## config.mk

```make
export PLATFORM = ihp-sg13g2
export DESIGN_NAME = fetch_sequencer
export DESIGN_NICKNAME = d
export VERILOG_FILES = /design/src/rtl/fetch_sequencer.sv
export SDC_FILE = /design/constraint.sdc
export NUM_CORES = 1
export LEC_CHECK = 0
export ABC_AREA = 1
export ABC_CLOCK_PERIOD_IN_PS = 1700
export BUFFER_PORTS_ARGS = -buffer_cell sg13g2_buf_2
export CORE_MARGIN = 30
export CORE_UTILIZATION = 51
export CTS_CLUSTER_DIAMETER = 80
export DETAILED_ROUTE_END_ITERATION = 12
export GPL_ROUTABILITY_DRIVEN = 0
export HOLD_SLACK_MARGIN = 0.08
export PLACE_DENSITY_LB_ADDON = 0.1
export SYNTH_ARGS = -nofsm -noshare
export SYNTH_HDL_FRONTEND = slang
export SYNTH_SLANG_ARGS = --single-unit
```

## constraint.sdc

```tcl
create_clock -name clk -period 1.7 [get_ports clk]
set_input_delay 0.34 -clock clk [delete_from_list [all_inputs] [get_ports clk]]
set_output_delay 0.34 -clock clk [all_outputs]
set_load 0.02 [all_outputs]
```

## src/rtl/fetch_sequencer.sv

```systemverilog
`default_nettype none
// ============================================================================
//  Module      : fetch_sequencer
//  Description : Instruction fetch/decode/execute sequencer. Steps through
//                FETCH -> DECODE -> EXECUTE, handles instruction fetch
//                handshakes and issues one-cycle PC actions (increment or
//                load). A return-address stack supports call/ret. Stack
//                overflow or underflow raises a sticky error and halts.
//  Ports       : clk, rst        - clock, asynchronous active-high reset
//                pc_in           - current program counter value
//                pc_inc/pc_load  - one-cycle PC advance / load requests
//                pc_next         - load target, zero unless pc_load=1
//                imem_req/ack    - instruction fetch handshake
//                ir_load         - instruction register latch strobe
//                br_taken, call, ret, halt, br_target - decoded control
//                exec_done       - execution unit completion
//                stack_err       - sticky overflow/underflow flag
//                state_o         - FSM state (00 FETCH .. 11 HALT)
//  Revision    : 1.0 - initial release
// ============================================================================
module fetch_sequencer #(
   parameter int ADDR_WIDTH  = 12,
   parameter int STACK_DEPTH = 4     // power of two, 2..16
) (
   input  logic                  clk,
   input  logic                  rst,
   input  logic [ADDR_WIDTH-1:0] pc_in,
   output logic                  pc_inc,
   output logic                  pc_load,
   output logic [ADDR_WIDTH-1:0] pc_next,
   output logic                  imem_req,
   input  logic                  imem_ack,
   output logic                  ir_load,
   input  logic                  br_taken,
   input  logic                  call,
   input  logic                  ret,
   input  logic                  halt,
   input  logic [ADDR_WIDTH-1:0] br_target,
   input  logic                  exec_done,
   output logic                  stack_err,
   output logic [1:0]            state_o
);

   localparam int IDX_W = $clog2(STACK_DEPTH);
   localparam int SP_W  = IDX_W + 1;   // holds 0..STACK_DEPTH inclusive

   localparam logic [SP_W-1:0]       SP_ONE   = SP_W'(1);
   localparam logic [SP_W-1:0]       SP_FULL  = SP_W'(STACK_DEPTH);
   localparam logic [IDX_W-1:0]      IDX_ONE  = IDX_W'(1);
   localparam logic [ADDR_WIDTH-1:0] ADDR_ONE = ADDR_WIDTH'(1);

   typedef enum logic [1:0] {
      S_FETCH   = 2'b00,
      S_DECODE  = 2'b01,
      S_EXECUTE = 2'b10,
      S_HALT    = 2'b11
   } state_t;

   state_t                r_state;
   logic [SP_W-1:0]       r_sp;                    // number of valid entries
   logic [ADDR_WIDTH-1:0] r_stack [STACK_DEPTH];

   logic [IDX_W-1:0]      w_push_idx;
   logic [IDX_W-1:0]      w_top_idx;
   logic [ADDR_WIDTH-1:0] w_ret_addr;

   // The top entry sits one below the fill count; the index wraps naturally
   // when the stack is full, which still addresses the last slot.
   assign w_push_idx = r_sp[IDX_W-1:0];
   assign w_top_idx  = w_push_idx - IDX_ONE;

   // Return address drops the carry, so a call at the last address returns to 0.
   assign w_ret_addr = pc_in + ADDR_ONE;

   // The IR latch must coincide with the ack cycle itself, so it is decoded
   // from the registered request rather than registered again. imem_req is
   // only ever high in FETCH, so stray acks elsewhere never load the IR.
   assign ir_load = imem_req & imem_ack;

   assign state_o = r_state;

   always_ff @(posedge clk or posedge rst) begin
      if (rst) begin
         r_state   <= S_FETCH;
         r_sp      <= '0;
         stack_err <= 1'b0;
         imem_req  <= 1'b0;
         pc_inc    <= 1'b0;
         pc_load   <= 1'b0;
         pc_next   <= '0;
         for (int i = 0; i < STACK_DEPTH; i++) begin
            r_stack[i] <= '0;
         end
      end else begin
         // PC strobes are single-cycle; pc_next is only meaningful with pc_load.
         pc_inc  <= 1'b0;
         pc_load <= 1'b0;
         pc_next <= '0;

         case (r_state)
            S_FETCH: begin
               // Entering FETCH (after reset or after EXECUTE) leaves the
               // request low for one cycle so the PC update lands first.
               if (!imem_req) begin
                  imem_req <= 1'b1;
               end else if (imem_ack) begin
                  imem_req <= 1'b0;
                  r_state  <= S_DECODE;
               end
            end

            S_DECODE: begin
               r_state <= halt ? S_HALT : S_EXECUTE;
            end

            S_EXECUTE: begin
               if (exec_done) begin
                  r_state <= S_FETCH;
                  if (ret) begin
                     if (r_sp == '0) begin
                        stack_err <= 1'b1;
                        r_state   <= S_HALT;
                     end else begin
                        pc_load <= 1'b1;
                        pc_next <= r_stack[w_top_idx];
                        r_sp    <= r_sp - SP_ONE;
                     end
                  end else if (call) begin
                     if (r_sp == SP_FULL) begin
                        stack_err <= 1'b1;
                        r_state   <= S_HALT;
                     end else begin
                        r_stack[w_push_idx] <= w_ret_addr;
                        r_sp                <= r_sp + SP_ONE;
                        pc_load             <= 1'b1;
                        pc_next             <= br_target;
                     end
                  end else if (br_taken) begin
                     pc_load <= 1'b1;
                     pc_next <= br_target;
                  end else begin
                     pc_inc <= 1'b1;
                  end
               end
            end

            S_HALT: begin
               // Terminal until reset; all strobes stay at their cleared value.
               r_state <= S_HALT;
            end

            default: begin
               r_state <= S_HALT;
            end
         endcase
      end
   end

endmodule
`default_nettype wire

```

==> flow_summary.yaml, run 1 <==
sta:
  rsz0062_at_grt: "false"
  setup_violations: 0
  skew_ns: 0.00277
  hold_viol: 0
  drv_slew: 0
  period_needed_ns: 1.33
  max_freq_mhz: 754
  worst_slew_pin_slew_ns: 0.416
  fin_crit_sh: 0.780
  fanout_violations: 1
  setup_tns_ns: 0
  max_slew_margin: 0.834
route:
  first_pass_iters: 4
  drt_iter0_drc: 101
  vias_per_cell: 5.94
  wl_per_cell_um: 27.0
  routed_wl_um: 11100
  vias: 2448
  ant_nets: 0
  drc: 0
die:
  fp.dieH_um: 165
  start_util: 0.528
  coreArea_mm2: 0.0107
  dieArea_mm2: 0.0274
  num_io_pins: 51
  rows: 27
  die_w_um: 165
  taps: 0
global_routing:
  grt_pass1_wl_um: 17100
  grt_usage: 0.0584
  grt_pass1_vias: 2604
  overflow: 0
  grt_max_degree: 17
  antenna_found_initial: 0
layout:
  layout.cells.most_common: "dfrbpq_1"
  final_cell_count_no_fill: 412
  final_util: 0.631
  drive_gt1_frac: 0.197
  antennaDiodeCount: 0
  final_cell_mix: "dfrbpq_1 (69), buf_2 (54), a21oi_1 (51)"
  fin_nets: 435
  area_growth_pct: 19.5
worst_setup_path:
  worstPathArrival_ns: 1.54
  ff2ff_path_depth: 7
  path_cells: "nor2_1 -> buf_1 -> buf_1 -> a22oi_1 -> a21oi_1 -> a21oi_1 -> nor2_1"
  cp-end-kind: "flop"
  crit_buf_inv: 2
  start_kind: "flop"
  worstPathMaxFanout: 7
  reg2reg_to: "pc_next[0]"
  rrSetupSlack_ns: 0.37
  crit_type: "flop to flop"
  cpMaxStageDelayCell: "buf_1"
  cp_top_family: "buffers and inverters"
  max_stage_delay_ns: 0.23
  r2r_start: "r_sp[0]"
  worstPathRequired_ns: 1.91
flow_run:
  cap_viol_max_count: 0
synth:
  synth_cell_type_count: 21
  synth.ff_latch_count: 69
  synthCells: 307
  yosys_warnings: 1
  syn_area_per_cell_um2: 18.5
  synthesis.nets: 339
  netlist_area_mm2: 0.00566
  ys_seq_area_frac: 0.597
clocking:
  clock_latency_ns: 0.33
  clock-sinks: 69
  cts_setup_buffers: 0
  cts_tree: "done"
  cts-hold-fix-buffers: 0
  root_buffer: "buf_4"
  clkTransAtPathRegs_ns: 0.03
  cts_buffer_depth: 2
  cts_made_buffers: 17
  cts_resized: 0
  cts_max_level: 4
power_and_ir_drop:
  p_seq_frac: 0.595
  p_comb_frac: 0.188
  power_leakage_nw: 287
  clockPowerShare: 0.217
  power_density_mw_per_mm2: 810
  power.switching_w: 0.00127
  p_int_w: 0.00421
  swShare: 0.231
  irDropWorstVdd_mv: 10.9
status:
  failed_checks: "fanout limit"
  status: "finished, violations left"
hold_path:
  worstHoldPathCells: 2
  holdCritStartpoint: "br_taken"
  hold_end: "pc_inc"
  hold_path.class: "input pin to flop"
placement:
  dp_cells: 384
  dp_hpwl_um: 8550
  port-buffer-count: 50
cell usage after synthesis, drive strengths merged:
cell type / number / area (µm²)
a21o: 1 / 12.7
a21oi: 51 / 463
a22oi: 24 / 260
buf: 11 / 87.1
dfrbpq: 69 / 3380
inv: 23 / 125
mux2: 20 / 363
nand2: 33 / 261
nand3: 3 / 27.2
nand3b: 1 / 12.7
nand4: 2 / 21.8
nor2: 36 / 261
nor2b: 5 / 45.4
nor3: 5 / 67.1
nor4: 1 / 10.9
o21ai: 10 / 90.7
xnor2: 7 / 102
xor2: 5 / 72.6
layout make-up:
class                   count  area, µm²
clock buffers              17        392
repair buffers             88        737
fillers                   544       3960
flip-flops and latches     69       3380
clock inverters            11       59.9
multi-input cells         204       2070
inverters                  23        127
power groups by stage:
stage | Clock [W] | Sequential, W | Combinational, W
CTS | 0.00121 | 0.00326 | 0.00104
global placement | 0 | 0.00327 | 0.00101
finish | 0.00119 | 0.00326 | 0.00103
floorplan | 0 | 0.00327 | 0.000655
detailed placement | 0 | 0.00328 | 0.00103
global route | 0.00128 | 0.00330 | 0.00116
sequential cells by signal, summed over array words and instances, names as in the netlist:
signal and flops:
r_stack 48, pc_next 12, r_sp 3, state_o 2
imem_req 1, pc_inc 1, pc_load 1, stack_err 1
worst max path at each step:
stage | end | depth (start not counted) | start
3_5_place_dp | r_stack[10] | 8 | pc_in[0]
5_1_grt | pc_next[1] | 7 | r_sp[0]
2_1_floorplan | r_stack[10] | 7 | pc_in[1]
6_report | pc_next[0] | 7 | r_sp[0]
3_3_place_gp | r_stack[46] | 8 | pc_in[0]
4_1_cts | pc_next[1] | 7 | r_sp[0]
routing by layer:
| layer | track usage | part of all wire | wire length [µm] | vias up |
|---|---|---|---|---|
| Metal1 | - | - | - | 1312 |
| Metal2 | 0.147 | 0.56 | 6230 | 1115 |
| Metal3 | 0.0925 | 0.43 | 4800 | 19 |
| Metal4 | 0 | 0.0091 | 101 | 2 |
| Metal5 | 0 | 0.00054 | 6 | - |
per-stage QoR:
step / hold slack (ns) / area, µm² / setup WS, ns / power, W
after floorplan: 0.268 / 5670 / 0.402 / 0.00393
after global routing: 0.112 / 6770 / 0.219 / 0.00574
after CTS: 0.119 / 6770 / 0.364 / 0.00551
final: 0.135 / 6770 / 0.374 / 0.00548
after global placement: 0.273 / 6320 / 0.135 / 0.00429
after detailed placement: 0.279 / 6320 / 0.0914 / 0.00432
cell families (layout without fill, tap and decap cells):
| kind of cell | count (synthesis) | after routing | synth area share |
|---|---|---|---|
| AOI/OAI and AO/OA | 86 | 86 | 0.146 |
| xor gates and xnor gates | 12 | 12 | 0.0308 |
| buffers and inverters | 34 | 139 | 0.0375 |
| DFF | 69 | 69 | 0.597 |
| muxes | 20 | 20 | 0.0641 |
| and+or+nand+nor | 86 | 86 | 0.125 |
worst register-to-register path, delay by kind of cell, from the launching register on:
kind            cells  stage delay, ns
compound gates      3            0.29
buf+inv             2            0.46
flops               1            0.21
simple gates        2            0.25
Note: power is estimated with default switching activity, not from simulation.
==> run 2, diff against run 1 <==
--- a/config.mk
+++ b/config.mk
@@ -6,7 +6,7 @@
 export NUM_CORES = 1
 export LEC_CHECK = 0
 export ABC_AREA = 1
-export ABC_CLOCK_PERIOD_IN_PS = 1700
+export ABC_CLOCK_PERIOD_IN_PS = 1200
 export BUFFER_PORTS_ARGS = -buffer_cell sg13g2_buf_2
 export CORE_MARGIN = 30
 export CORE_UTILIZATION = 51
==> constraint.sdc (replaced) <==
create_clock -name clk -period 1.2 [get_ports clk]
set_input_delay 0.24 -clock clk [delete_from_list [all_inputs] [get_ports clk]]
set_output_delay 0.24 -clock clk [all_outputs]
set_load 0.02 [all_outputs]
==> run 2 against run 1 <==
The flow still finishes with violations (fanout limit); flip-flop and latch count stayed put; critical path depth is 3 higher; final cell count is 7.5% higher; routed wire length is 2.2% higher; combinational power is 50% higher; clock power is 40% higher; critical endpoint is now r_stack[6]; largest cell class unchanged; highest routed layer is now Metal4.
==> flow_summary.yaml, run 2 (synthesized netlist as in run 1, its figures left out) <==
global_routing:
  grt_max_degree: 17
  overflow: 0
  grt_pass1_wl_um: 17600
  grt_usage: 0.0593
  antenna_found_initial: 0
  grt_pass1_vias: 2721
sta:
  max_freq_mhz: 873
  hold_viol: 0
  skew_ns: 0.00408
  max_slew_margin: 0.915
  holdWs_ns: 0.0983
  drv_slew: 0
  period_needed_ns: 1.14
  rsz0062_at_grt: "false"
  fanout_violations: 1
  fin_crit_sh: 0.954
  setup_violations: 0
  worst_slew_pin_slew_ns: 0.214
layout:
  reg_top3: "r_stack x48, pc_next x12, r_sp x3"
  layout.cells.most_common: "dfrbpq_1"
  fin_nets: 466
  fillerInstances: 532
  stdcell_area_mm2: 0.00723
  antennaDiodeCount: 0
  final_cell_mix: "dfrbpq_1 (69), buf_2 (65), a21oi_1 (51)"
  final_util: 0.674
  top_register: "r_stack"
  area_growth_pct: 27.7
  drive_gt1_frac: 0.237
  largest_reg_flops: 48
worst_setup_path:
  cpMaxStageDelayCell: "dlygate4sd3_1"
  ff2ff_path_depth: 9
  rrSetupSlack_ns: 0.10
  crit_path_frequent_cell: "buf_2"
  worstPathMaxFanout: 8
  cp-end-kind: "flop"
  max_stage_delay_ns: 0.36
  start_kind: "input pin"
  worstPathRequired_ns: 1.40
  path_cells: "dlygate4sd3_1 -> buf_2 -> inv_1 -> nor3_2 -> buf_2 -> nand2_2 -> inv_2 -> buf_8 -> nor2_1 -> a21oi_1"
  reg2reg_to: "r_stack[6]"
  crit_type: "input pin to flop"
  worstPathArrival_ns: 1.35
  r2r_start: "state_o[0]"
clocking:
  cts_buffer_depth: 2
  clock-sinks: 69
  clkTransAtPathRegs_ns: 0.03
  root_buffer: "buf_4"
  cts_tree: "done"
  cts_made_buffers: 17
  clock_latency_ns: 0.33
  cts_max_level: 4
route:
  vias_per_cell: 5.83
  wl_per_cell_um: 25.7
  first_pass_iters: 4
  drc: 0
  ant_nets: 0
  vias: 2582
  routed_wl_um: 11400
  drt_iter0_drc: 118
status:
  status: "finished, violations left"
  failed_checks: "fanout limit"
hold_path:
  hold_path.class: "input pin to flop"
  hold_end: "pc_next[3]"
  worstHoldPathCells: 3
  holdCritStartpoint: "br_target[3]"
power_and_ir_drop:
  irDropWorstVdd_mv: 16.4
  total_power_w: 0.00784
  power_density_mw_per_mm2: 1080
  power_leakage_nw: 265
die:
  taps: 0
  fp.dieH_um: 165
  coreArea_mm2: 0.0107
  rows: 27
  num_io_pins: 51
  die_w_um: 165
  start_util: 0.528
  dieArea_mm2: 0.0274
placement:
  dp_hpwl_um: 8830
  port-buffer-count: 50
  placed_area_mm2: 0.00657
flow_run:
  cap_viol_max_count: 0
-- run 2: changes by cell type in the layout (fill, tap and decap cells not counted), sizes merged --
cell         delta
buf            +20
dlygate4sd3    +11
-- run 2: critical path, delay by kind of cell --
kind,cells,cell delay [ns]
AO/OA/AOI/OAI,1,0.08
buffers and inverters,6,0.78
AND/OR/NAND/NOR,3,0.24
-- run 2: worst max-delay path by stage --
stage	slack (ns)	end	from	cells past startpoint
2_1_floorplan	0.002	r_stack[10]	pc_in[1]	7
3_3_place_gp	-0.14	r_stack[46]	pc_in[2]	9
3_5_place_dp	-0.23	r_stack[10]	pc_in[0]	9
4_1_cts	0.03	r_stack[10]	call	10
5_1_grt	0.006	r_stack[6]	call	10
6_report	0.06	r_stack[6]	call	10
-- run 2: what timing repair did --
item / in CTS / in global routing
endpoints found under the hold margin: 6 / 4
hold buffers: 7 / 4
resized for setup: 0 / 10
setup buffers: 0 / 2
endpoints found under the setup margin: 0 / 30
-- run 2: cell type report --
class | count | area (µm²) | area share
multi-input cells | 204 | 2080 | 0.287
clock buffers | 17 | 392 | 0.0542
flip-flops and latches | 69 | 3380 | 0.467
inverters | 23 | 132 | 0.0183
repair buffers | 119 | 1190 | 0.165
clock inverters | 11 | 59.9 | 0.00828
-- run 2: layer usage --
metal | global-route usage | part of all wire | vias up | routed length [µm]
Metal2 | 0.148 | 0.55 | 1167 | 6220
Metal3 | 0.0954 | 0.43 | 38 | 4900
Metal1 | - | - | 1377 | -
Metal4 | 0 | 0.023 | 0 | 267
Metal5 | 0 | 0 | - | 0
-- run 2: metrics by stage --
step	TNS, ns	setup WS (ns)	instances
6_report	0	0.0552	443
2_1_floorplan	0	0.00195	307
3_3_place_gp	-2.30	-0.144	402
4_1_cts	0	0.0259	437
3_5_place_dp	-3.32	-0.232	402
5_1_grt	0	0.00585	443
-- run 2: report_power, final --
group	switching (W)	internal, W
clock network	0.000639	0.00103
logic	0.000847	0.000696
registers	0.000308	0.00432
==> run 3, diff against run 2 <==
--- a/config.mk
+++ b/config.mk
@@ -5,7 +5,6 @@
 export SDC_FILE = /design/constraint.sdc
 export NUM_CORES = 1
 export LEC_CHECK = 0
-export ABC_AREA = 1
 export ABC_CLOCK_PERIOD_IN_PS = 1200
 export BUFFER_PORTS_ARGS = -buffer_cell sg13g2_buf_2
 export CORE_MARGIN = 30
==> run 3 against run 2 <==
The run still ends with fanout limit unresolved; hold slack better by 0.0023 ns; non-clock buffer count down 9; via count down 0.12%; design area up 2.2%; power up 3.7%; flip-flop and latch count unchanged; first-iteration DRC count down 8.5%; synthesized cell count unchanged; fmax down 1.2%; critical path type unchanged; largest cell class unchanged.
==> flow_summary.yaml, run 3 <==
status:
  status: "finished, violations left"
  failed_checks: "fanout limit"
route:
  ant_nets: 0
  wl_metal2_um: 5720
  dr_wl_metal3_um: 5430
  drt_iter0_drc: 108
  drc: 0
  vias: 2579
  routed_wl_um: 11300
  first_pass_iters: 4
  wl_metal4_um: 159
  wl_per_cell_um: 26.7
  vias_per_cell: 6.08
die:
  die_w_um: 169
  rows: 28
  dieArea_mm2: 0.0285
  coreArea_mm2: 0.0115
  taps: 0
  num_io_pins: 51
  start_util: 0.527
  fp.dieH_um: 169
layout:
  reg_top3: "r_stack x48, pc_next x12, r_sp x3"
  top_register: "r_stack"
  drive_gt1_frac: 0.269
  antennaDiodeCount: 0
  largest_reg_flops: 48
  register_area_mm2: 0.00338
  multi_input_area_mm2: 0.00234
  area_growth_pct: 22.1
  layout.cells.most_common: "dfrbpq_1"
  final_cell_mix: "dfrbpq_1 (69), buf_2 (59), nor2_1 (49)"
  fin_nets: 447
  fillerInstances: 573
worst_setup_path:
  worstPathArrival_ns: 1.37
  cp_top_family: "buffers and inverters"
  start_kind: "input pin"
  worstPathRequired_ns: 1.41
  cp-end-kind: "flop"
  crit_buf_inv: 4
  cpMaxStageDelayCell: "dlygate4sd3_1"
  crit_path_frequent_cell: "buf_1"
  worstPathMaxFanout: 6
  path_cells: "dlygate4sd3_1 -> buf_2 -> nand2b_2 -> buf_1 -> or4_2 -> buf_1 -> nand2_1 -> o21ai_1"
  max_stage_delay_ns: 0.35
  crit_cells: 8
  ff2ff_path_depth: 7
  crit_type: "input pin to flop"
synth:
  syn_area_per_cell_um2: 19.7
  ys_top_cells_by_count: "dfrbpq_1 (69), nor2_1 (49), a21oi_1 (35)"
  synth.area.top_cells: "dfrbpq_1 (56%), mux4_1 (7.6%), nor2_1 (5.9%)"
  synthCells: 307
  yosys_warnings: 1
  synth.ff_latch_count: 69
  yosys.area.top_type: "dfrbpq_1"
  synthesis.nets: 339
  synth_cell_type_count: 32
  ys_seq_area_frac: 0.559
  yosysMostFrequentCell: "dfrbpq_1"
  yosys_most_used_dff: "dfrbpq_1"
  netlist_area_mm2: 0.00605
  synth_top_area_frac: 0.559
global_routing:
  grt_max_degree: 17
  grt_usage: 0.0553
  grt_pass1_vias: 2725
  grt_pass1_wl_um: 17600
  overflow: 0
  antenna_found_initial: 0
power_and_ir_drop:
  power_density_mw_per_mm2: 1100
  power_leakage_nw: 306
  irDropWorstVdd_mv: 10.5
  total_power_w: 0.00813
sta:
  skew_ns: 0.00538
  period_needed_ns: 1.16
  worst_slew_pin_slew_ns: 0.263
  hold_viol: 0
  max_slew_margin: 0.895
  setup_tns_ns: 0
  fin_crit_sh: 0.966
  max_freq_mhz: 863
  drv_slew: 0
  fanout_violations: 1
  setup_violations: 0
clocking:
  cts_max_level: 4
  cts_made_buffers: 17
  cts_buffer_depth: 2
  clock-sinks: 69
  clock_latency_ns: 0.33
  cts_tree: "done"
  clkTransAtPathRegs_ns: 0.03
  root_buffer: "buf_4"
placement:
  dp_hpwl_um: 8520
  port-buffer-count: 50
hold_path:
  hold_path.class: "input pin to flop"
  worstHoldPathCells: 3
flow_run:
  cap_viol_max_count: 0
-- run 3: per-stage QoR --
step                instances   util  area, µm²  hold slack (ns)  setup slack (ns)
floorplan                 307      -       6050            0.262            0.0740
global placement          385  0.592       6790            0.272            0.0367
detailed placement        385  0.592       6790            0.276           0.00668
CTS                       416  0.635       7290           0.0859            0.0558
global route              424  0.644       7390           0.0810          -0.00426
finish                    424  0.644       7390            0.101            0.0408
-- run 3: path summary, 6_finish.rpt --
path	endpoint	startpoint	slack (ns)
max	r_stack[0]	call	0.04
min	pc_next[2]	br_target[2]	0.10
max reg2reg	r_stack[44]	state_o[0]	0.10
min reg2reg	r_stack[7]	r_stack[7]	0.28
max in group asynchronous	r_stack[3]	rst	0.66
min in group asynchronous	r_stack[21]	rst	0.17
-- run 3: repair_timing --
action,4_1_cts,5_1_grt
hold endpoints to repair,2,2
endpoints found under the setup margin,0,8
setup buffers,0,6
hold buffers,3,2
resized for setup,0,4
-- run 3: tightest hold or removal path, cell delays in order --
cell     delay (ns)
buf_2          0.06
a22oi_1        0.07
nor2_1         0.03
-- run 3: cell type report --
| type | count | area share |
|---|---|---|
| multi-input cells | 205 | 0.317 |
| flip-flops and latches | 69 | 0.457 |
| clock inverters | 11 | 0.00810 |
| inverters | 12 | 0.00908 |
| clock buffers | 17 | 0.0530 |
| repair buffers | 110 | 0.156 |
-- run 3: report_power, final --
group | switching (W) | internal, W
logic | 0.000829 | 0.000983
registers | 0.000327 | 0.00430
clock network | 0.000661 | 0.00103
total | 0.00182 | 0.00631
-- run 3: metal layers --
layer | share of wire | GRT usage
Metal2 | 0.51 | 0.127
Metal3 | 0.48 | 0.0964
Metal4 | 0.014 | 0.000314
Metal5 | 0 | 0
-- run 3: cell families (layout without fill, tap and decap cells) --
| family | after synthesis | in the layout | share of synthesized area |
|---|---|---|---|
| xor gates and xnor gates | 12 | 12 | 0.0288 |
| DFF | 69 | 69 | 0.559 |
| AOI/OAI and AO/OA | 73 | 73 | 0.123 |
| and+or+nand+nor | 106 | 106 | 0.153 |
| buffers and inverters | 33 | 150 | 0.0558 |
| muxes | 14 | 14 | 0.0816 |
